This run uses the ASAP7 PDK with modified .lib files. The gates' delay, capacitance and power values were changed, so the results differ from those of the original ASAP7. The other PDK files (.lef, .gds, wire RC) are unchanged.

==> config.mk <==
export PLATFORM = asap7
export DESIGN_NAME = pc_unit_flat
export DESIGN_NICKNAME = d
export VERILOG_FILES = /design/src/rtl/pc_pkg.sv /design/src/rtl/pc_unit_if.sv /design/src/rtl/pc_ras.sv /design/src/rtl/pc_unit.sv /design/src/flat_wrapper.sv
export SDC_FILE = /design/constraint.sdc
export NUM_CORES = 1
export LEC_CHECK = 0
export ABC_AREA = 1
export BUFFER_PORTS_ARGS = -buffer_cell BUFx2_ASAP7_75t_R
export CORE_ASPECT_RATIO = 1.4
export CORE_MARGIN = 2
export CORE_UTILIZATION = 45
export CORNER = TC
export DETAILED_ROUTE_END_ITERATION = 8
export GPL_TIMING_DRIVEN = 0
export PLACE_DENSITY = 0.68
export SLEW_MARGIN = 0
export SYNTH_ARGS = -nofsm -noshare
export SYNTH_HDL_FRONTEND = slang
export SYNTH_SLANG_ARGS = --single-unit
export TC_NLDM_LIB_FILES = /design/modified/asap7sc7p5t_AO_RVT_TT_nldm_211120.lib /design/modified/asap7sc7p5t_INVBUF_RVT_TT_nldm_220122.lib /design/modified/asap7sc7p5t_OA_RVT_TT_nldm_211120.lib /design/modified/asap7sc7p5t_SIMPLE_RVT_TT_nldm_211120.lib /design/modified/asap7sc7p5t_SEQ_RVT_TT_nldm_220123.lib
export TNS_END_PERCENT = 10
==> constraint.sdc <==
# times in ps, capacitances in fF
create_clock -name clock -period 425 [get_ports clock]
set_input_delay 63.75 -clock clock [delete_from_list [all_inputs] [get_ports clock]]
set_output_delay 63.75 -clock clock [all_outputs]
set_load 5 [all_outputs]
==> src/rtl/pc_pkg.sv <==
// Shared definitions for the program-counter unit: FSM state encoding and default parameters.
package pc_pkg;

  typedef enum logic [1:0] {
    BOOT   = 2'd0,
    RUN    = 2'd1,
    HALTED = 2'd2
  } pc_state_e;

  localparam int unsigned  PC_DEF_ADDR_W      = 64;
  localparam int unsigned  PC_DEF_INSTR_BYTES = 4;
  localparam logic [63:0]  PC_DEF_RESET_VEC   = 64'h0;
  localparam int unsigned  PC_DEF_RAS_DEPTH   = 4;

endpackage

==> src/rtl/pc_unit_if.sv <==
// Fetch-side bundle of the PC unit. The call/ret/ras_empty signals only exist when PC_RAS_EN is defined.
interface pc_unit_if import pc_pkg::*; #(
  parameter int unsigned ADDR_W = PC_DEF_ADDR_W
);

  logic              redirect_i;
  logic [ADDR_W-1:0] redirect_addr_i;
  logic              fetch_ready_i;
  logic              halt_i;
  logic              resume_i;
  logic [ADDR_W-1:0] pc_o;
  logic              pc_valid_o;
`ifdef PC_RAS_EN
  logic              call_i;
  logic              ret_i;
  logic              ras_empty_o;
`endif

  // The slave side is the PC unit itself; the master side drives control and consumes the PC.
  modport slave (
    input  redirect_i, redirect_addr_i, fetch_ready_i, halt_i, resume_i,
`ifdef PC_RAS_EN
    input  call_i, ret_i,
    output ras_empty_o,
`endif
    output pc_o, pc_valid_o
  );

  modport master (
    output redirect_i, redirect_addr_i, fetch_ready_i, halt_i, resume_i,
`ifdef PC_RAS_EN
    output call_i, ret_i,
    input  ras_empty_o,
`endif
    input  pc_o, pc_valid_o
  );

endinterface

==> src/rtl/pc_ras.sv <==
// Circular return-address stack; a push onto a full stack overwrites the oldest entry.
// Only compiled when PC_RAS_EN is defined.
`ifdef PC_RAS_EN
module pc_ras #(
  parameter int unsigned DEPTH = 4,
  parameter int unsigned WIDTH = 64
) (
  input  logic             clock,
  input  logic             reset_n,
  input  logic             push_i,
  input  logic             pop_i,
  input  logic [WIDTH-1:0] data_i,
  output logic [WIDTH-1:0] top_o,
  output logic             empty_o,
  output logic             full_o
);

  localparam int unsigned PTR_W = (DEPTH > 1) ? $clog2(DEPTH) : 1;
  localparam int unsigned CNT_W = $clog2(DEPTH + 1);

  logic [WIDTH-1:0] mem_q [DEPTH];
  logic [PTR_W-1:0] wr_ptr_q;
  logic [CNT_W-1:0] count_q;
  logic [PTR_W-1:0] topIdx;
  logic [PTR_W-1:0] nextIdx;
  logic             doPop;

  assign topIdx  = (wr_ptr_q == '0) ? PTR_W'(DEPTH - 1) : wr_ptr_q - 1'b1;
  assign nextIdx = (wr_ptr_q == PTR_W'(DEPTH - 1)) ? '0 : wr_ptr_q + 1'b1;
  assign empty_o = (count_q == '0);
  assign full_o  = (count_q == CNT_W'(DEPTH));
  assign top_o   = mem_q[topIdx];
  assign doPop   = pop_i && !empty_o;

  always_ff @(posedge clock) begin
    if (!reset_n) begin
      wr_ptr_q <= '0;
      count_q  <= '0;
    end else if (doPop && !push_i) begin
      wr_ptr_q <= topIdx;
      count_q  <= count_q - 1'b1;
    end else if (push_i && !doPop) begin
      wr_ptr_q <= nextIdx;
      if (!full_o) begin
        count_q <= count_q + 1'b1;
      end
    end
  end

  // Pop-and-push replaces the top entry in place, so the depth is unchanged.
  always_ff @(posedge clock) begin
    if (reset_n && push_i) begin
      if (doPop) begin
        mem_q[topIdx] <= data_i;
      end else begin
        mem_q[wr_ptr_q] <= data_i;
      end
    end
  end

endmodule
`endif

==> src/rtl/pc_unit.sv <==
// Program-counter unit: BOOT/RUN/HALTED sequencing, fetch handshake, redirects.
// Define PC_RAS_EN to add call/ret handling through the pc_ras return stack.
module pc_unit import pc_pkg::*; #(
  parameter int unsigned       ADDR_W      = PC_DEF_ADDR_W,
  parameter int unsigned       INSTR_BYTES = PC_DEF_INSTR_BYTES,
  parameter logic [ADDR_W-1:0] RESET_VEC   = ADDR_W'(PC_DEF_RESET_VEC),
  parameter int unsigned       RAS_DEPTH   = PC_DEF_RAS_DEPTH
) (
  input logic      clock,
  input logic      reset_n,
  pc_unit_if.slave bus
);

  if (INSTR_BYTES == 0 || RAS_DEPTH == 0) begin : g_cfg_check
    $error("pc_unit: INSTR_BYTES and RAS_DEPTH must be non-zero");
  end

  pc_state_e         state_q, state_d;
  logic [ADDR_W-1:0] pc_q, pc_d;
  logic [ADDR_W-1:0] pcNext;
  logic              pcValid;
  logic              accept;
  logic              retTaken;
  logic              rasPush;
  logic              rasPop;
  logic [ADDR_W-1:0] rasTop;

  assign pcNext = pc_q + ADDR_W'(INSTR_BYTES);
  assign accept = pcValid && bus.fetch_ready_i;

`ifdef PC_RAS_EN
  logic rasEmpty;

  pc_ras #(
    .DEPTH (RAS_DEPTH),
    .WIDTH (ADDR_W)
  ) u_ras (
    .clock   (clock),
    .reset_n (reset_n),
    .push_i  (rasPush),
    .pop_i   (rasPop),
    .data_i  (pcNext),
    .top_o   (rasTop),
    .empty_o (rasEmpty),
    .full_o  ()
  );

  assign retTaken        = bus.ret_i && accept && !rasEmpty;
  assign bus.ras_empty_o = rasEmpty;
`else
  assign retTaken = 1'b0;
  assign rasTop   = '0;
`endif

  always_ff @(posedge clock) begin
    if (!reset_n) begin
      state_q <= BOOT;
      pc_q    <= RESET_VEC;
    end else begin
      state_q <= state_d;
      pc_q    <= pc_d;
    end
  end

  // Priority within RUN: redirect, then a ret that actually pops, then halt/sequential.
  always_comb begin
    state_d = state_q;
    pc_d    = pc_q;
    rasPush = 1'b0;
    rasPop  = 1'b0;
    unique case (state_q)
      BOOT: state_d = RUN;
      RUN: begin
        if (bus.redirect_i) begin
          pc_d = bus.redirect_addr_i;
`ifdef PC_RAS_EN
          rasPush = bus.call_i;
`endif
        end else if (retTaken) begin
          pc_d   = rasTop;
          rasPop = 1'b1;
`ifdef PC_RAS_EN
          rasPush = bus.call_i;
`endif
        end else begin
          if (accept) begin
            pc_d = pcNext;
`ifdef PC_RAS_EN
            rasPush = bus.call_i;
`endif
          end
          if (bus.halt_i) begin
            state_d = HALTED;
          end
        end
      end
      HALTED: begin
        if (bus.redirect_i) begin
          pc_d = bus.redirect_addr_i;
        end else if (bus.resume_i) begin
          state_d = RUN;
        end
      end
      default: state_d = BOOT;
    endcase
  end

  always_comb begin
    pcValid = (state_q == RUN);
  end

  assign bus.pc_o       = pc_q;
  assign bus.pc_valid_o = pcValid;

endmodule

==> src/flat_wrapper.sv <==
// flat-port wrapper written by rule: the top's interface ports become plain ports
module pc_unit_flat import pc_pkg::*;
#(
  parameter int unsigned       ADDR_W      = PC_DEF_ADDR_W,
  parameter int unsigned       INSTR_BYTES = PC_DEF_INSTR_BYTES,
  parameter logic [ADDR_W-1:0] RESET_VEC   = ADDR_W'(PC_DEF_RESET_VEC),
  parameter int unsigned       RAS_DEPTH   = PC_DEF_RAS_DEPTH
)
  (clock, reset_n, bus_redirect_i, bus_redirect_addr_i, bus_fetch_ready_i, bus_halt_i, bus_resume_i, bus_pc_o, bus_pc_valid_o);
  pc_unit_if #(.ADDR_W(ADDR_W)) bus_i ();
  input logic clock;
  input logic reset_n;
  input wire logic [$bits(bus_i.redirect_i)-1:0] bus_redirect_i;
  input wire logic [$bits(bus_i.redirect_addr_i)-1:0] bus_redirect_addr_i;
  input wire logic [$bits(bus_i.fetch_ready_i)-1:0] bus_fetch_ready_i;
  input wire logic [$bits(bus_i.halt_i)-1:0] bus_halt_i;
  input wire logic [$bits(bus_i.resume_i)-1:0] bus_resume_i;
  output wire logic [$bits(bus_i.pc_o)-1:0] bus_pc_o;
  output wire logic [$bits(bus_i.pc_valid_o)-1:0] bus_pc_valid_o;
  assign bus_i.redirect_i = bus_redirect_i;
  assign bus_i.redirect_addr_i = bus_redirect_addr_i;
  assign bus_i.fetch_ready_i = bus_fetch_ready_i;
  assign bus_i.halt_i = bus_halt_i;
  assign bus_i.resume_i = bus_resume_i;
  assign bus_pc_o = bus_i.pc_o;
  assign bus_pc_valid_o = bus_i.pc_valid_o;
  pc_unit #(.ADDR_W(ADDR_W), .INSTR_BYTES(INSTR_BYTES), .RESET_VEC(RESET_VEC), .RAS_DEPTH(RAS_DEPTH)) u_core (.clock(clock), .reset_n(reset_n), .bus(bus_i));
endmodule
==> asap7_excerpts/config.mk <==
# From asap7/config.mk (excerpt)
# A value set with ?= is a default, which the design's own settings replace.
export DONT_USE_CELLS          = *x1p*_ASAP7* *xp*_ASAP7*
export DONT_USE_CELLS          += SDF* ICG*
export IO_PLACER_H             ?= M4
export IO_PLACER_V             ?= M5
export MIN_ROUTING_LAYER       ?= M2
export MIN_CLK_ROUTING_LAYER   ?= M4
export MAX_ROUTING_LAYER       ?= M7
==> asap7_excerpts/tech.lef <==
# From asap7/lef/asap7_tech_1x_201209.lef (excerpt)
LAYER M1
  TYPE ROUTING ;
  DIRECTION VERTICAL ;
  PITCH 0.036 ;
  WIDTH 0.018 ;
END M1
LAYER M2
  TYPE ROUTING ;
  DIRECTION HORIZONTAL ;
  WIDTH 0.018 ;
  PITCH 0.045 0.036 ;
END M2
LAYER M3
  TYPE ROUTING ;
  DIRECTION VERTICAL ;
  PITCH 0.036 ;
  WIDTH 0.018 ;
END M3
LAYER M4
  TYPE ROUTING ;
  DIRECTION HORIZONTAL ;
  PITCH 0.048 ;
  WIDTH 0.024 ;
END M4
LAYER M5
  TYPE ROUTING ;
  DIRECTION VERTICAL ;
  PITCH 0.048 ;
  WIDTH 0.024 ;
END M5
LAYER M6
  TYPE ROUTING ;
  DIRECTION HORIZONTAL ;
  PITCH 0.064 ;
  WIDTH 0.032 ;
END M6
LAYER M7
  TYPE ROUTING ;
  DIRECTION VERTICAL ;
  PITCH 0.064 ;
  WIDTH 0.032 ;
  TYPE ROUTING ;
  DIRECTION VERTICAL ;
END M7
# From asap7/lef/asap7sc7p5t_28_R_1x_220121a.lef (excerpt)
SITE asap7sc7p5t
  CLASS CORE ;
  SIZE 0.054 BY 0.270 ;
END asap7sc7p5t
==> asap7_excerpts/setRC.tcl <==
# From asap7/setRC.tcl (excerpt)
# kohm/um and fF/um, for estimates until the routed wires are extracted.
set_layer_rc -layer M2 -resistance 4.62311E-02 -capacitance 1.84542E-01
set_layer_rc -layer M3 -resistance 3.63251E-02 -capacitance 1.53955E-01
set_layer_rc -layer M4 -resistance 2.03083E-02 -capacitance 1.89434E-01
set_layer_rc -layer M5 -resistance 1.93005E-02 -capacitance 1.71593E-01
set_layer_rc -layer M6 -resistance 1.18619E-02 -capacitance 1.76146E-01
set_layer_rc -layer M7 -resistance 1.25311E-02 -capacitance 1.47030E-01
set_wire_rc -signal -resistance 3.23151E-02 -capacitance 1.73323E-01
set_wire_rc -clock -resistance 5.13971E-02 -capacitance 1.44549E-01
==> asap7_excerpts/modified/cells.lib <==
/* modified .lib: these are not the original PDK's values */
/* An excerpt, not the whole library; the values are the modified ones that the flow read. Cells:
   for some kinds of gate, the type with the most instances after synthesis of run 1. It also covers
   part of the worst setup path after synthesis of run 1. Some of that path's arcs have their delay
   table, with only the index points near the path's slews and loads. Of an arc's conditions, only
   those that set its delay on the path are kept. The other tables are samples, cut to their first
   index points. All files have the units and conditions of the first. Other cells, attributes and
   tables are omitted. */
/* /design/modified/asap7sc7p5t_AO_RVT_TT_nldm_211120.lib (modified) */
library (asap7sc7p5t_AO_RVT_TT_nldm_211120) {
  delay_model : table_lookup;
  capacitive_load_unit (1,ff);
  leakage_power_unit : "1pW";
  time_unit : "1ps";
  voltage_unit : "1V";
  nom_voltage : 0.7;
  lu_table_template (delay_template_7x7_x1) {
    variable_1 : input_net_transition;
    variable_2 : total_output_net_capacitance;
  }
  cell (AO21x1_ASAP7_75t_R) {
    area : 0.08748;
    leakage_power () {
      value : 139.533;
    }
    pin (Y) {
      direction : output;
      function : "(A1 * A2) + (B)";
      timing () {
        related_pin : "A1";
        timing_sense : positive_unate;
        timing_type : combinational;
        cell_rise (delay_template_7x7_x1) {
          index_1 ("5, 10, 20");
          index_2 ("0.72, 1.44");
          values ( \
            "21.5405, 25.7683", \
            "22.9718, 27.1976", \
            "25.6009, 29.8312" \
          );
        }
      }
    }
    pin (A1) {
      direction : input;
      capacitance : 0.572706;
      rise_capacitance : 0.572706;
      fall_capacitance : 0.563903;
    }
    pin (A2) {
      direction : input;
      capacitance : 0.587121;
      rise_capacitance : 0.587121;
      fall_capacitance : 0.586698;
    }
    pin (B) {
      direction : input;
      capacitance : 0.587859;
      rise_capacitance : 0.581445;
      fall_capacitance : 0.587859;
    }
  }
}
/* /design/modified/asap7sc7p5t_INVBUF_RVT_TT_nldm_220122.lib (modified) */
library (asap7sc7p5t_INVBUF_RVT_TT_nldm_211120) {
  lu_table_template (delay_template_7x7_x1) {
    variable_1 : input_net_transition;
    variable_2 : total_output_net_capacitance;
  }
  cell (BUFx2_ASAP7_75t_R) {
    area : 0.0729;
    leakage_power () {
      value : 158.254;
    }
    pin (Y) {
      direction : output;
      function : "A";
      timing () {
        related_pin : "A";
        timing_sense : positive_unate;
        timing_type : combinational;
        cell_rise (delay_template_7x7_x1) {
          index_1 ("5, 10");
          index_2 ("1.44, 2.88");
          values ( \
            "16.1108, 19.265", \
            "17.8019, 20.8899" \
          );
        }
      }
    }
    pin (A) {
      direction : input;
      capacitance : 0.534279;
      rise_capacitance : 0.534279;
      fall_capacitance : 0.53423;
    }
  }
  cell (INVx1_ASAP7_75t_R) {
    area : 0.04374;
    leakage_power () {
      value : 87.9931;
    }
    pin (Y) {
      direction : output;
      function : "!A";
    }
    pin (A) {
      direction : input;
      capacitance : 0.613729;
      rise_capacitance : 0.613729;
      fall_capacitance : 0.613451;
    }
  }
  cell (INVx2_ASAP7_75t_R) {
    area : 0.05832;
    pin (Y) {
      direction : output;
      function : "!A";
      timing () {
        related_pin : "A";
        timing_sense : negative_unate;
        timing_type : combinational;
        cell_rise (delay_template_7x7_x1) {
          index_1 ("10, 20");
          index_2 ("1.44, 2.88, 5.76");
          values ( \
            "6.78907, 9.17367, 13.8915", \
            "9.07797, 12.1517, 17.04" \
          );
        }
      }
    }
    pin (A) {
      direction : input;
      capacitance : 1.18088;
      rise_capacitance : 1.18088;
      fall_capacitance : 1.17969;
    }
  }
}
/* /design/modified/asap7sc7p5t_OA_RVT_TT_nldm_211120.lib (modified) */
library (asap7sc7p5t_OA_RVT_TT_nldm_211120) {
  lu_table_template (delay_template_7x7_x1) {
    variable_1 : input_net_transition;
    variable_2 : total_output_net_capacitance;
  }
  power_lut_template (power_template_7x7_x1) {
    variable_1 : input_transition_time;
    variable_2 : total_output_net_capacitance;
  }
  cell (OAI21x1_ASAP7_75t_R) {
    area : 0.11664;
    leakage_power () {
      value : 176.507;
    }
    pin (Y) {
      direction : output;
      function : "(!A1 * !A2) + (!B)";
      timing () {
        related_pin : "A2";
        timing_sense : negative_unate;
        timing_type : combinational;
        cell_fall (delay_template_7x7_x1) {
          index_1 ("5, 10, 20");
          index_2 ("0.72, 1.44");
          values ( \
            "6.42955, 8.12219", \
            "7.41181, 9.1189", \
            "9.00647, 10.9335" \
          );
        }
      }
      internal_power () {
        related_pin : "B";
        when : "(!A1 * A2)";
        rise_power (power_template_7x7_x1) {
          index_1 ("5, 10");
          index_2 ("0.72, 1.44");
          values ( \
            "0.312815, 0.316175", \
            "0.303703, 0.309788" \
          );
        }
      }
    }
    pin (A1) {
      direction : input;
      capacitance : 0.812052;
      rise_capacitance : 0.812052;
      fall_capacitance : 0.800847;
    }
    pin (A2) {
      direction : input;
      capacitance : 0.695323;
      rise_capacitance : 0.695323;
      fall_capacitance : 0.695268;
    }
    pin (B) {
      direction : input;
      capacitance : 0.913004;
      rise_capacitance : 0.911442;
      fall_capacitance : 0.913004;
    }
  }
}
/* /design/modified/asap7sc7p5t_SIMPLE_RVT_TT_nldm_211120.lib (modified) */
library (asap7sc7p5t_SIMPLE_RVT_TT_nldm_211120) {
  lu_table_template (delay_template_7x7_x1) {
    variable_1 : input_net_transition;
    variable_2 : total_output_net_capacitance;
  }
  power_lut_template (power_template_7x7_x1) {
    variable_1 : input_transition_time;
    variable_2 : total_output_net_capacitance;
  }
  cell (AND2x2_ASAP7_75t_R) {
    area : 0.08748;
    leakage_power () {
      value : 160.271;
    }
    pin (Y) {
      direction : output;
      function : "(A * B)";
      timing () {
        related_pin : "A";
        timing_sense : positive_unate;
        timing_type : combinational;
        cell_rise (delay_template_7x7_x1) {
          index_1 ("5, 10, 20");
          index_2 ("1.44, 2.88");
          values ( \
            "27.274, 32.3033", \
            "28.9741, 33.9883", \
            "32.2144, 37.2199" \
          );
        }
      }
    }
    pin (A) {
      direction : input;
      capacitance : 0.372161;
      rise_capacitance : 0.372161;
      fall_capacitance : 0.361979;
    }
    pin (B) {
      direction : input;
      capacitance : 0.405268;
      rise_capacitance : 0.405039;
      fall_capacitance : 0.405268;
    }
  }
  cell (NAND2x1_ASAP7_75t_R) {
    area : 0.08748;
    leakage_power () {
      value : 166.049;
    }
    pin (Y) {
      direction : output;
      function : "(!A) + (!B)";
    }
    pin (A) {
      direction : input;
      capacitance : 0.782245;
      rise_capacitance : 0.782245;
      fall_capacitance : 0.753637;
    }
    pin (B) {
      direction : input;
      capacitance : 0.782361;
      rise_capacitance : 0.781186;
      fall_capacitance : 0.782361;
    }
  }
  cell (NAND2x2_ASAP7_75t_R) {
    area : 0.1458;
    pin (Y) {
      direction : output;
      function : "(!A) + (!B)";
      timing () {
        related_pin : "A";
        timing_sense : negative_unate;
        timing_type : combinational;
        cell_rise (delay_template_7x7_x1) {
          index_1 ("20, 40, 80");
          index_2 ("1.44, 2.88");
          values ( \
            "22.9998, 27.4743", \
            "31.1499, 37.1666", \
            "42.4874, 50.9815" \
          );
        }
      }
    }
    pin (A) {
      direction : input;
      capacitance : 1.51842;
      rise_capacitance : 1.51842;
      fall_capacitance : 1.45956;
    }
    pin (B) {
      direction : input;
      capacitance : 1.61122;
      rise_capacitance : 1.61013;
      fall_capacitance : 1.61122;
    }
  }
  cell (NOR2x1_ASAP7_75t_R) {
    area : 0.08748;
    leakage_power () {
      value : 80.4215;
    }
    pin (Y) {
      direction : output;
      function : "(!A * !B)";
      timing () {
        related_pin : "A";
        timing_sense : negative_unate;
        timing_type : combinational;
        cell_fall (delay_template_7x7_x1) {
          index_1 ("20, 40, 80");
          index_2 ("1.44, 2.88, 5.76");
          values ( \
            "22.0119, 28.5382, 41.0892", \
            "29.4665, 37.6071, 50.6314", \
            "39.4074, 50.6499, 68.1162" \
          );
        }
      }
      internal_power () {
        related_pin : "B";
        rise_power (power_template_7x7_x1) {
          index_1 ("5, 10");
          index_2 ("0.72, 1.44");
          values ( \
            "0.28054, 0.286038", \
            "0.271645, 0.280105" \
          );
        }
      }
    }
    pin (A) {
      direction : input;
      capacitance : 1.0314;
      rise_capacitance : 0.992655;
      fall_capacitance : 1.0314;
    }
    pin (B) {
      direction : input;
      capacitance : 1.0477;
      rise_capacitance : 1.0477;
      fall_capacitance : 1.04515;
    }
  }
  cell (NOR2x2_ASAP7_75t_R) {
    area : 0.1458;
    pin (Y) {
      direction : output;
      function : "(!A * !B)";
      timing () {
        related_pin : "A";
        timing_sense : negative_unate;
        timing_type : combinational;
        cell_fall (delay_template_7x7_x1) {
          index_1 ("40, 80");
          index_2 ("1.44, 2.88");
          values ( \
            "24.191, 29.3598", \
            "32.5406, 39.2126" \
          );
        }
      }
    }
    pin (A) {
      direction : input;
      capacitance : 1.98871;
      rise_capacitance : 1.91852;
      fall_capacitance : 1.98871;
    }
    pin (B) {
      direction : input;
      capacitance : 2.11235;
      rise_capacitance : 2.11235;
      fall_capacitance : 2.10483;
    }
  }
  cell (OR2x2_ASAP7_75t_R) {
    area : 0.08748;
    leakage_power () {
      value : 228.283;
    }
    pin (Y) {
      direction : output;
      function : "(A) + (B)";
      timing () {
        related_pin : "A";
        timing_sense : positive_unate;
        timing_type : combinational;
        cell_rise (delay_template_7x7_x1) {
          index_1 ("5, 10");
          index_2 ("1.44, 2.88, 5.76");
          values ( \
            "23.3626, 27.6226, 35.2433", \
            "25.5903, 29.8704, 37.4945" \
          );
        }
      }
    }
    pin (A) {
      direction : input;
      capacitance : 0.547254;
      rise_capacitance : 0.535095;
      fall_capacitance : 0.547254;
    }
    pin (B) {
      direction : input;
      capacitance : 0.562425;
      rise_capacitance : 0.562425;
      fall_capacitance : 0.561124;
    }
  }
  cell (XOR2x1_ASAP7_75t_R) {
    area : 0.17496;
    pin (Y) {
      direction : output;
      function : "(A * !B) + (!A * B)";
      timing () {
        related_pin : "A";
        timing_sense : positive_unate;
        timing_type : combinational;
        when : "!B";
        cell_rise (delay_template_7x7_x1) {
          index_1 ("20, 40, 80");
          index_2 ("0.72, 1.44");
          values ( \
            "22.1141, 25.1742", \
            "26.7859, 29.843", \
            "33.1497, 36.1852" \
          );
        }
      }
    }
    pin (A) {
      direction : input;
      capacitance : 1.33672;
      rise_capacitance : 1.33672;
      fall_capacitance : 1.32245;
    }
    pin (B) {
      direction : input;
      capacitance : 1.33987;
      rise_capacitance : 1.33987;
      fall_capacitance : 1.3031;
    }
  }
  cell (XOR2x2_ASAP7_75t_R) {
    area : 0.16038;
    leakage_power () {
      value : 229.723;
    }
    pin (Y) {
      direction : output;
      function : "(A * !B) + (!A * B)";
    }
    pin (A) {
      direction : input;
      capacitance : 0.810337;
      rise_capacitance : 0.738449;
      fall_capacitance : 0.810337;
    }
    pin (B) {
      direction : input;
      capacitance : 0.855387;
      rise_capacitance : 0.855387;
      fall_capacitance : 0.848617;
    }
  }
}
/* /design/modified/asap7sc7p5t_SEQ_RVT_TT_nldm_220123.lib (modified) */
library (asap7sc7p5t_SEQ_RVT_TT_nldm_220123) {
  lu_table_template (delay_template_7x7) {
    variable_1 : input_net_transition;
    variable_2 : total_output_net_capacitance;
  }
  power_lut_template (passive_power_template_7x1) {
    variable_1 : input_transition_time;
  }
  cell (DFFHQNx1_ASAP7_75t_R) {
    area : 0.2916;
    leakage_power () {
      value : 220.548;
    }
    pin (QN) {
      direction : output;
      function : "IQN";
      timing () {
        related_pin : "CLK";
        timing_sense : non_unate;
        timing_type : rising_edge;
        cell_rise (delay_template_7x7) {
          index_1 ("5, 10");
          index_2 ("1.44, 2.88, 5.76");
          values ( \
            "66.7685, 77.0064, 94.1732", \
            "69.0017, 79.2419, 96.4063" \
          );
        }
      }
    }
    pin (CLK) {
      direction : input;
      capacitance : 0.493725;
      rise_capacitance : 0.493446;
      fall_capacitance : 0.493725;
      internal_power () {
        when : "(!D * !QN)";
        fall_power (passive_power_template_7x1) {
          index_1 ("5, 10, 20");
          values ( \
            "0.522192, 0.519069, 0.5137" \
          );
        }
      }
    }
    pin (D) {
      direction : input;
      capacitance : 0.581175;
      rise_capacitance : 0.581175;
      fall_capacitance : 0.577934;
    }
    ff (IQN,IQNN) {
      clocked_on : "CLK";
      next_state : "!D";
    }
  }
}
The following results are with the modified .lib, not the original.
# ---- Cells and area after synthesis of run 1, for the excerpt's cell types
# lib_cell n total_area_um2
set synth_cells_by_type {}
lappend synth_cells_by_type {INVx1 293 12.816}
lappend synth_cells_by_type {OAI21x1 180 20.995}
lappend synth_cells_by_type {NOR2x1 149 13.035}
lappend synth_cells_by_type {NAND2x1 133 11.635}
lappend synth_cells_by_type {DFFHQNx1 66 19.246}
lappend synth_cells_by_type {AO21x1 45 3.937}
lappend synth_cells_by_type {BUFx2 28 2.041}
lappend synth_cells_by_type {NAND2x2 15 2.187}
lappend synth_cells_by_type {AND2x2 14 1.225}
lappend synth_cells_by_type {XOR2x2 12 1.925}
lappend synth_cells_by_type {INVx2 11 0.642}
lappend synth_cells_by_type {OR2x2 10 0.875}
lappend synth_cells_by_type {NOR2x2 6 0.875}
lappend synth_cells_by_type {XOR2x1 4 0.700}
lappend synth_cells_by_type {{other types (19)} 47 5.570}
lappend synth_cells_by_type {total 1013 97.701}

# ---- Cell delays on the worst setup path before layout of run 1
# OpenSTA, ideal clock, no wires.
dict set report synth_launch {
  kind {reg-to-reg}
  launch_clock_arrival_ps 0.0
}
# lib_cell arc edges in_slew_ps fanout load_fF cell_delay_ps
set synth_arcs {}
lappend synth_arcs {DFFHQNx1 {CLK -> QN} {rise -> rise} 0.0 5 5.43 90.0}
lappend synth_arcs {NOR2x2 {A -> Y} {rise -> fall} 74.9 2 2.07 34.3}
lappend synth_arcs {NAND2x2 {A -> Y} {fall -> rise} 34.9 3 2.60 33.6}
lappend synth_arcs {NOR2x1 {A -> Y} {rise -> fall} 35.6 3 3.00 36.1}
lappend synth_arcs {NAND2x2 {A -> Y} {fall -> rise} 40.6 2 1.66 32.2}
lappend synth_arcs {NOR2x1 {B -> Y} {rise -> fall} 32.3 3 3.06 32.7}
lappend synth_arcs {NAND2x2 {A -> Y} {fall -> rise} 42.6 2 2.12 34.8}
lappend synth_arcs {XOR2x1 {A -> Y} {rise -> rise} 35.5 1 0.70 25.6}
lappend synth_arcs {OAI21x1 {A2 -> Y} {rise -> fall} 19.0 1 0.61 8.6}
lappend synth_arcs {INVx1 {A -> Y} {fall -> rise} 10.2 1 0.70 7.1}
lappend synth_arcs {OAI21x1 {A2 -> Y} {rise -> fall} 7.9 1 1.18 8.1}
lappend synth_arcs {INVx2 {A -> Y} {fall -> rise} 16.4 1 0.58 6.6}
dict set report synth_path_end {
  arrival_time_ps 349.7
  required_ps 407.6
  slack_ps 57.9
}

The following results are with the modified .lib, not the original.
==> results.md, run 1 <==
* Status: complete, no violations
* Crit end category: flip-flop
* RSZ-0062 raised after global routing: true
* Synth top area cells: OAI21x1 21%, DFFHQNx1 20%, NOR2x1 13%, INVx1 13%, NAND2x1 12%
* Multi-input logic area at 61.8 um2
* Hold crit path type: primary input to flip-flop
* # DRC at 0
* Largest net degree at the start of global routing at 11
* Fillers at 1362
* Remaining antenna violation count after routing at 0
* Avg Vias per Cell at 6.07
* Rel. slew slack at roughly two thirds
* Most Frequent Cell on Critical Path: NAND2x1
* Worst Path Arrival at about 460 ps
* I/O Buffers at 134
* Min cycle time layout at roughly 410 ps
* Post-DP HPWL at between 2 and 2.5 mm
* Initial Util at between 40% and 50%
* CP max stage cell: DFFHQNx1
* Simple-gate share of the synthesized area at 32.0%
* I/O Pins at 135
* Max-Cap Viols at 0
* CTS H-tree lvls at 3
* Post-synthesis xor/xnor area fraction at 2.69%
* Routed WL at 2.55 mm
* Area of the core at 210 um2
* Mean post-synth cell area at between 0.09 and 0.1 um2
* Clk buf depth at 2
* Grt ovf at 0
* Die Ht at 21.4 um
* Power Dens Cells at 6260 nW/um2
* Peak supply drop at 2.16 mV
* Top post-synthesis cells by count: 293 x INVx1, 180 x OAI21x1, 149 x NOR2x1
* NumNets Final at approximately 1200
* Vias in the first global route at around 7400
* Most numerous cell in the Yosys netlist: INVx1
* Synthesized area at 97.7 um2
* Largest family of logic cells by synthesized area: simple AND/OR/NAND/NOR gates
* Fin Clk Skew at 4.07 ps
* Fmax at about 2.4 GHz
* Synthesized flop and latch total at 66
* Predominant post-synthesis flop cell: DFFHQNx1
* Min Hold Slack at 28.1 ps
* Clk sinks at 66
* CP Class: flip-flop to flip-flop
* Syn nets at 1083
* Ys Warns at 1
* Clock latency on the worst-skew pair at 61 ps
* Area delta synth->final at 15.9%
* Static leakage at approximately 120 nW
* GPL Wtd Cong at 0.607
* Die Footprint at 353 um2
* Die width at between 15 and 20 um
* Hold depth at 3
* Async SR Flop Fraction at 0%
* CP cell instances: NOR2x1 > NAND2x1 > NOR2x1 > NAND2x1 > NOR2x1 > NAND2x1 > NAND2x1 > INVx1 > OAI21x1 > INVx1 > OAI21x1 > INVx1
* Drt first pass iters at 3
* Sequential element share of the synthesized area at approximately a fifth
* R2r worst-path depth at 12
* Critical Path RT at 472 ps
* Ant. Diodes at 0
* First-pass GRT wire length at 3.89 mm
* Root buf cell: BUFx4
* Placed Instances at 1273
* Post-synthesis adder-cell area fraction at 0%
* Synth top area share at between 20% and 30%
* Final Max Slew Viols at 0
* TritonCTS Buffers at 9
* Cell taking the most area after synthesis: OAI21x1
* Final cell count without fillers at 1290
* CP Launch Type: flip-flop
* CTS tree: built
* Tot GR Track Use at 8.83%
* Std cell rows at between 60 and 70
* Register area at 19.3 um2
* Post-synthesis compound-gate area fraction at 28.6%
* Placed Instance Area at approximately 110 um2
* Transition time at the pin with the least slew margin at around 110 ps
* Final period util at 97.3%
* Initial DRC count at 73
* CP max stage delay at between 100 and 150 ps
* CTS clock-pin slew for the worst setup and hold paths at 22 ps
* Final setup vio count at 0
* Syn Inst Count at 1013
* DR WL/cell at 1.97 um
* Max Fanout on Critical Path at 5
* Post-route cell area at 113 um2
* Final-report hold violation count at 0
* Setup TNS Final at 0 ps
* Distinct cells, synth at 33
* Share of cells above drive strength 1 at 24.1%
* Vias at 7827
* Hold Buf Count CTS at 0
[report_power, final]
group / switching, mW / internal [mW]
clock network: 0.0714 / 0.0805
logic: 0.193 / 0.120
registers: 0.0392 / 0.204
total: 0.303 / 0.405
[flip-flops by register name, indices dropped and copies added, names as in the netlist]
name	flops
u_core.bus.pc_o	64
u_core.state_q	2
[layer usage]
metal / GRT usage (%) / wire length [um] / part of all wire [%] / up-vias
M1: - / - / - / 3266
M2: 16.9 / 867 / 34 / 4122
M3: 19.7 / 1330 / 52 / 354
M4: 3.53 / 255 / 10 / 83
M5: 2.33 / 98 / 3.8 / 2
M6: 0 / 0 / 0 / 0
M7: 0 / 0 / 0 / -
[cells by family after synthesis]
group                     Yosys count
DFF                                66
and+or+nand+nor                   339
buffers and inverters             344
AOI/OAI and AO/OA                 248
xor gates and xnor gates           16
[worst max-delay path, delay by kind of cell (launching register included)]
family / cells / cell delay (ps)
AOI/OAI and AO/OA: 2 / 14
DFF: 1 / 100
buffers and inverters: 3 / 26
and+or+nand+nor: 7 / 256
[layout make-up]
cell class | instances | area share, %
Buffer | 39 | 2.78
Clock buffer | 14 | 1.53
Clock inverter | 1 | 0.0644
Inverter | 305 | 11.9
Multi-Input combinational cell | 603 | 54.6
Sequential cell | 66 | 17.1
Tap cell | 126 | 3.24
Timing Repair Buffer | 136 | 8.78
[stage by stage]
step	setup WS (ps)	power, mW	util, %
after global placement	5.32	0.562	52.8
final	11.4	0.709	53.8
after CTS	1.93	0.711	53.7
after detailed placement	4.71	0.565	52.8
after global routing	-1.27	0.736	53.8
after floorplan	57.9	0.490	-
[cell usage in the layout (no fill, tap or decap), types with 2 or more instances in the layout]
| cell | synthesis | routed |
|---|---|---|
| OR2x2 | 10 | 10 |
| OA211x2 | 7 | 7 |
| BUFx4f | 1 | 3 |
| DFFHQNx1 | 66 | 59 |
| OAI21x1 | 180 | 180 |
| INVx3 | 1 | 2 |
| XOR2x1 | 4 | 4 |
| DFFHQNx2 | 0 | 7 |
| AOI21x1 | 2 | 2 |
| AO21x1 | 45 | 45 |
| BUFx3 | 7 | 9 |
| OAI22x1 | 6 | 6 |
| OR2x4 | 2 | 2 |
| NAND2x2 | 15 | 15 |
| AND2x2 | 14 | 14 |
| INVx1 | 293 | 293 |
| BUFx4 | 0 | 9 |
| AO221x1 | 2 | 2 |
| XOR2x2 | 12 | 12 |
| INVx2 | 11 | 11 |
| NAND3x1 | 3 | 3 |
| BUFx5 | 2 | 2 |
| OA21x2 | 2 | 2 |
| NOR2x1 | 149 | 149 |
| OR3x1 | 4 | 4 |
| AND3x1 | 2 | 2 |
| NOR2x2 | 6 | 6 |
| BUFx2 | 28 | 164 |
| NAND2x1 | 133 | 133 |
[path summary, 6_finish.rpt]
path                                             to                   start  slack [ps]
worst max register to register  u_core.bus.pc_o[53]     u_core.bus.pc_o[31]          11
worst min register to register    u_core.state_q[0]       u_core.state_q[0]          99
worst max-delay path            u_core.bus.pc_o[53]     u_core.bus.pc_o[31]          11
worst min-delay path             u_core.bus.pc_o[5]  bus_redirect_addr_i[5]          28
[timing repair]
action | CTS | global route
setup buffers | 0 | 2
hold endpoints to repair | 0 | 0
gates resized for setup | 0 | 7
endpoints found under the setup margin | 0 | 4
No activity file was read; power rests on OpenSTA's default activity.
==> run 2, diff against run 1 <==
PLACE_DENSITY = default   (was 0.68)
PLACE_DENSITY_LB_ADDON = 0.2   (was default)
The following results are with the modified .lib, not the original.
==> results.md, run 2 (synthesis gave the netlist of run 1 again) <==
* Clk sinks at 66 (unchanged)
* Static leakage at 120 nW (+0.90%)
* Worst Path Buf+Inv at 3 (unchanged)
* NumNets Final at 1232 (+0.16%)
* CTS clock-pin slew for the worst setup and hold paths at 24 ps (about the same)
* DR WL/cell at 1.97 um (-0.15%)
* TritonCTS Buffers at 9 (unchanged)
* Root buf cell: BUFx4
* First-pass GRT wire length at 3.88 mm (-0.21%)
* Area delta synth->final at 16.4%
* CTS H-tree lvls at 3 (unchanged)
* CP Launch Type: flip-flop
* Setup TNS Final at 0 ps (unchanged)
* Min cycle time layout at 414 ps (+0.223 ps)
* Vias in the first global route at 7358 (-1.2%)
* Placed Instance Area at 111 um2 (unchanged)
* Critical Path RT at 472 ps (about the same)
* Final-report hold violation count at 0 (unchanged)
* Post-route cell area at 114 um2 (+0.42%)
* R2r worst-path depth at 12 (unchanged)
* Peak supply drop at 2.11 mV (-2.3%)
* CTS tree: built
* Routed WL at 2.55 mm (about the same)
* Area of the core at 210 um2 (unchanged)
* Hold crit path type: primary input to flip-flop
* Final period util at 97.4% (about the same)
* Die Footprint at 353 um2 (unchanged)
* Initial Util at 46.4% (unchanged)
* Worst Path Arrival at 461 ps (about the same)
* Final cell count without fillers at 1293 (+0.23%)
* Crit end category: flip-flop
* Transition time at the pin with the least slew margin at 110 ps (+0.999 ps)
* I/O Pins at 135 (unchanged)
* Max Fanout on Critical Path at 5 (unchanged)
* Clk buf depth at 2 (unchanged)
* Drt first pass iters at 3 (unchanged)
* CP cell instances: NOR2x1 > NAND2x1 > NOR2x1 > NAND2x1 > NOR2x1 > NAND2x1 > NAND2x1 > INVx1 > OAI21x1 > INVx1 > OAI21x1 > INVx1
* Max FFs per register at 64 (unchanged)
* Crit-path leading delay family: simple AND/OR/NAND/NOR gates
* Share of cells above drive strength 1 at 24.3% (+0.28 points)
* Avg Vias per Cell at 6.05 (-0.30%)
* # DRC at 0 (unchanged)
* Status: complete, no violations
* Power Dens Cells at 6280 nW/um2 (+0.32%)
* CP max stage delay at 102 ps (+2 ps)
* Remaining antenna violation count after routing at 0 (unchanged)
* Tot GR Track Use at 8.88% (+0.046 points)
* Placed Instances at 1273 (unchanged)
* Die width at 16.5 um (unchanged)
* CP Class: flip-flop to flip-flop
* Std cell rows at 63 (unchanged)
* Most Frequent Cell on Critical Path: NAND2x1
* Final setup vio count at 0 (unchanged)
* Commonest cells after routing, fill and taps aside: 293 x INVx1, 180 x OAI21x1, 162 x BUFx2
* RSZ-0062 raised after global routing: false
* Post-DP HPWL at 2.18 mm (+0.68%)
* Final Max Slew Viols at 0 (unchanged)
* Clock latency on the worst-skew pair at 62 ps (about the same)
* Fillers at 1358 (-0.29%)
* CP max stage cell: DFFHQNx1
* GPL Wtd Cong at 0.599 (-1.4%)
* Vias at 7822 (-0.064%)
* Grt ovf at 0 (unchanged)
* Fin Clk Skew at 4.50 ps (+0.423 ps)
* Rel. slew slack at 65.7% (-0.31 points)
* WP depth at 12 (unchanged)
* Die Ht at 21.4 um (unchanged)
* Max-Cap Viols at 0 (unchanged)
* Fmax at 2.42 GHz (about the same)
* Ant. Diodes at 0 (unchanged)
* Initial DRC count at 75 (+2.7%)
* Largest net degree at the start of global routing at 12 (+1)
* I/O Buffers at 134 (unchanged)
* Hold depth at 3 (unchanged)
* Most common cell after layout, fill and taps aside: INVx1
[run 2: cell count changes in the layout (fill, tap and decap cells not counted), sizes merged]
cell | before | now
BUF | 189 | 190
INV | 306 | 308
[run 2: path summary, 6_finish.rpt]
kind,to,slack [ps],startpoint
setup / recovery,u_core.bus.pc_o[53],11,u_core.bus.pc_o[31]
hold / removal,u_core.bus.pc_o[5],27,bus_redirect_addr_i[5]
setup reg to reg,u_core.bus.pc_o[53],11,u_core.bus.pc_o[31]
hold reg to reg,u_core.bus.pc_o[5],96,u_core.bus.pc_o[5]
[run 2: worst reg2reg max path, stage by stage (launching register included)]
cell	delay, ps
DFFHQNx1	102
NOR2x1	40
NAND2x1	40
NOR2x1	32
NAND2x1	46
NOR2x1	40
NAND2x1	40
NAND2x1	20
INVx1	10
OAI21x1	8
INVx1	8
OAI21x1	7
INVx1	8
[run 2: through the flow]
| step | worst slack [ps] | hold slack [ps] | total power [mW] | util [%] |
|---|---|---|---|---|
| floorplan | 57.9 | 78.9 | 0.490 | - |
| global placement | 3.11 | 95.9 | 0.563 | 52.8 |
| detailed placement | 2.74 | 96.2 | 0.565 | 52.8 |
| CTS | 2.07 | 24.7 | 0.717 | 53.8 |
| global route | 0.0950 | 23.1 | 0.744 | 54.1 |
| finish | 11.2 | 27.1 | 0.714 | 54.1 |
[run 2: power by group]
part           leakage (nW)  switching (mW)  internal, mW
Clock                  2.95          0.0753        0.0817
Combinational           102           0.192         0.121
Sequential             14.5          0.0394         0.204
Total                   120           0.307         0.407
[run 2: repair_timing]
item	CTS	global route
hold endpoints to repair	0	0
cloned	0	0
resized for setup	1	7
endpoints found under the setup margin	1	4
hold buffers	0	0
pin swaps	0	2
setup buffers	0	4
[run 2: layout make-up]
cell class,instances,area [um2],share of cell area (%)
clock inverters,3,0.219,0.192
well taps,126,3.67,3.23
flip-flops and latches,66,19.3,17.0
multi-input cells,603,61.9,54.4
inverters,305,13.5,11.9
clock buffers,13,1.71,1.50
plain buffers,39,3.15,2.77
repair buffers,138,10.2,8.95
[run 2: layer usage]
| metal | vias up | wire (um) | track usage (%) |
|---|---|---|---|
| M2 | 4097 | 900 | 17.0 |
| M1 | 3269 | - | - |
| M7 | - | 0 | 0 |
| M6 | 0 | 0 | 0 |
| M3 | 367 | 1320 | 19.7 |
| M4 | 87 | 239 | 3.70 |
| M5 | 2 | 92 | 2.37 |
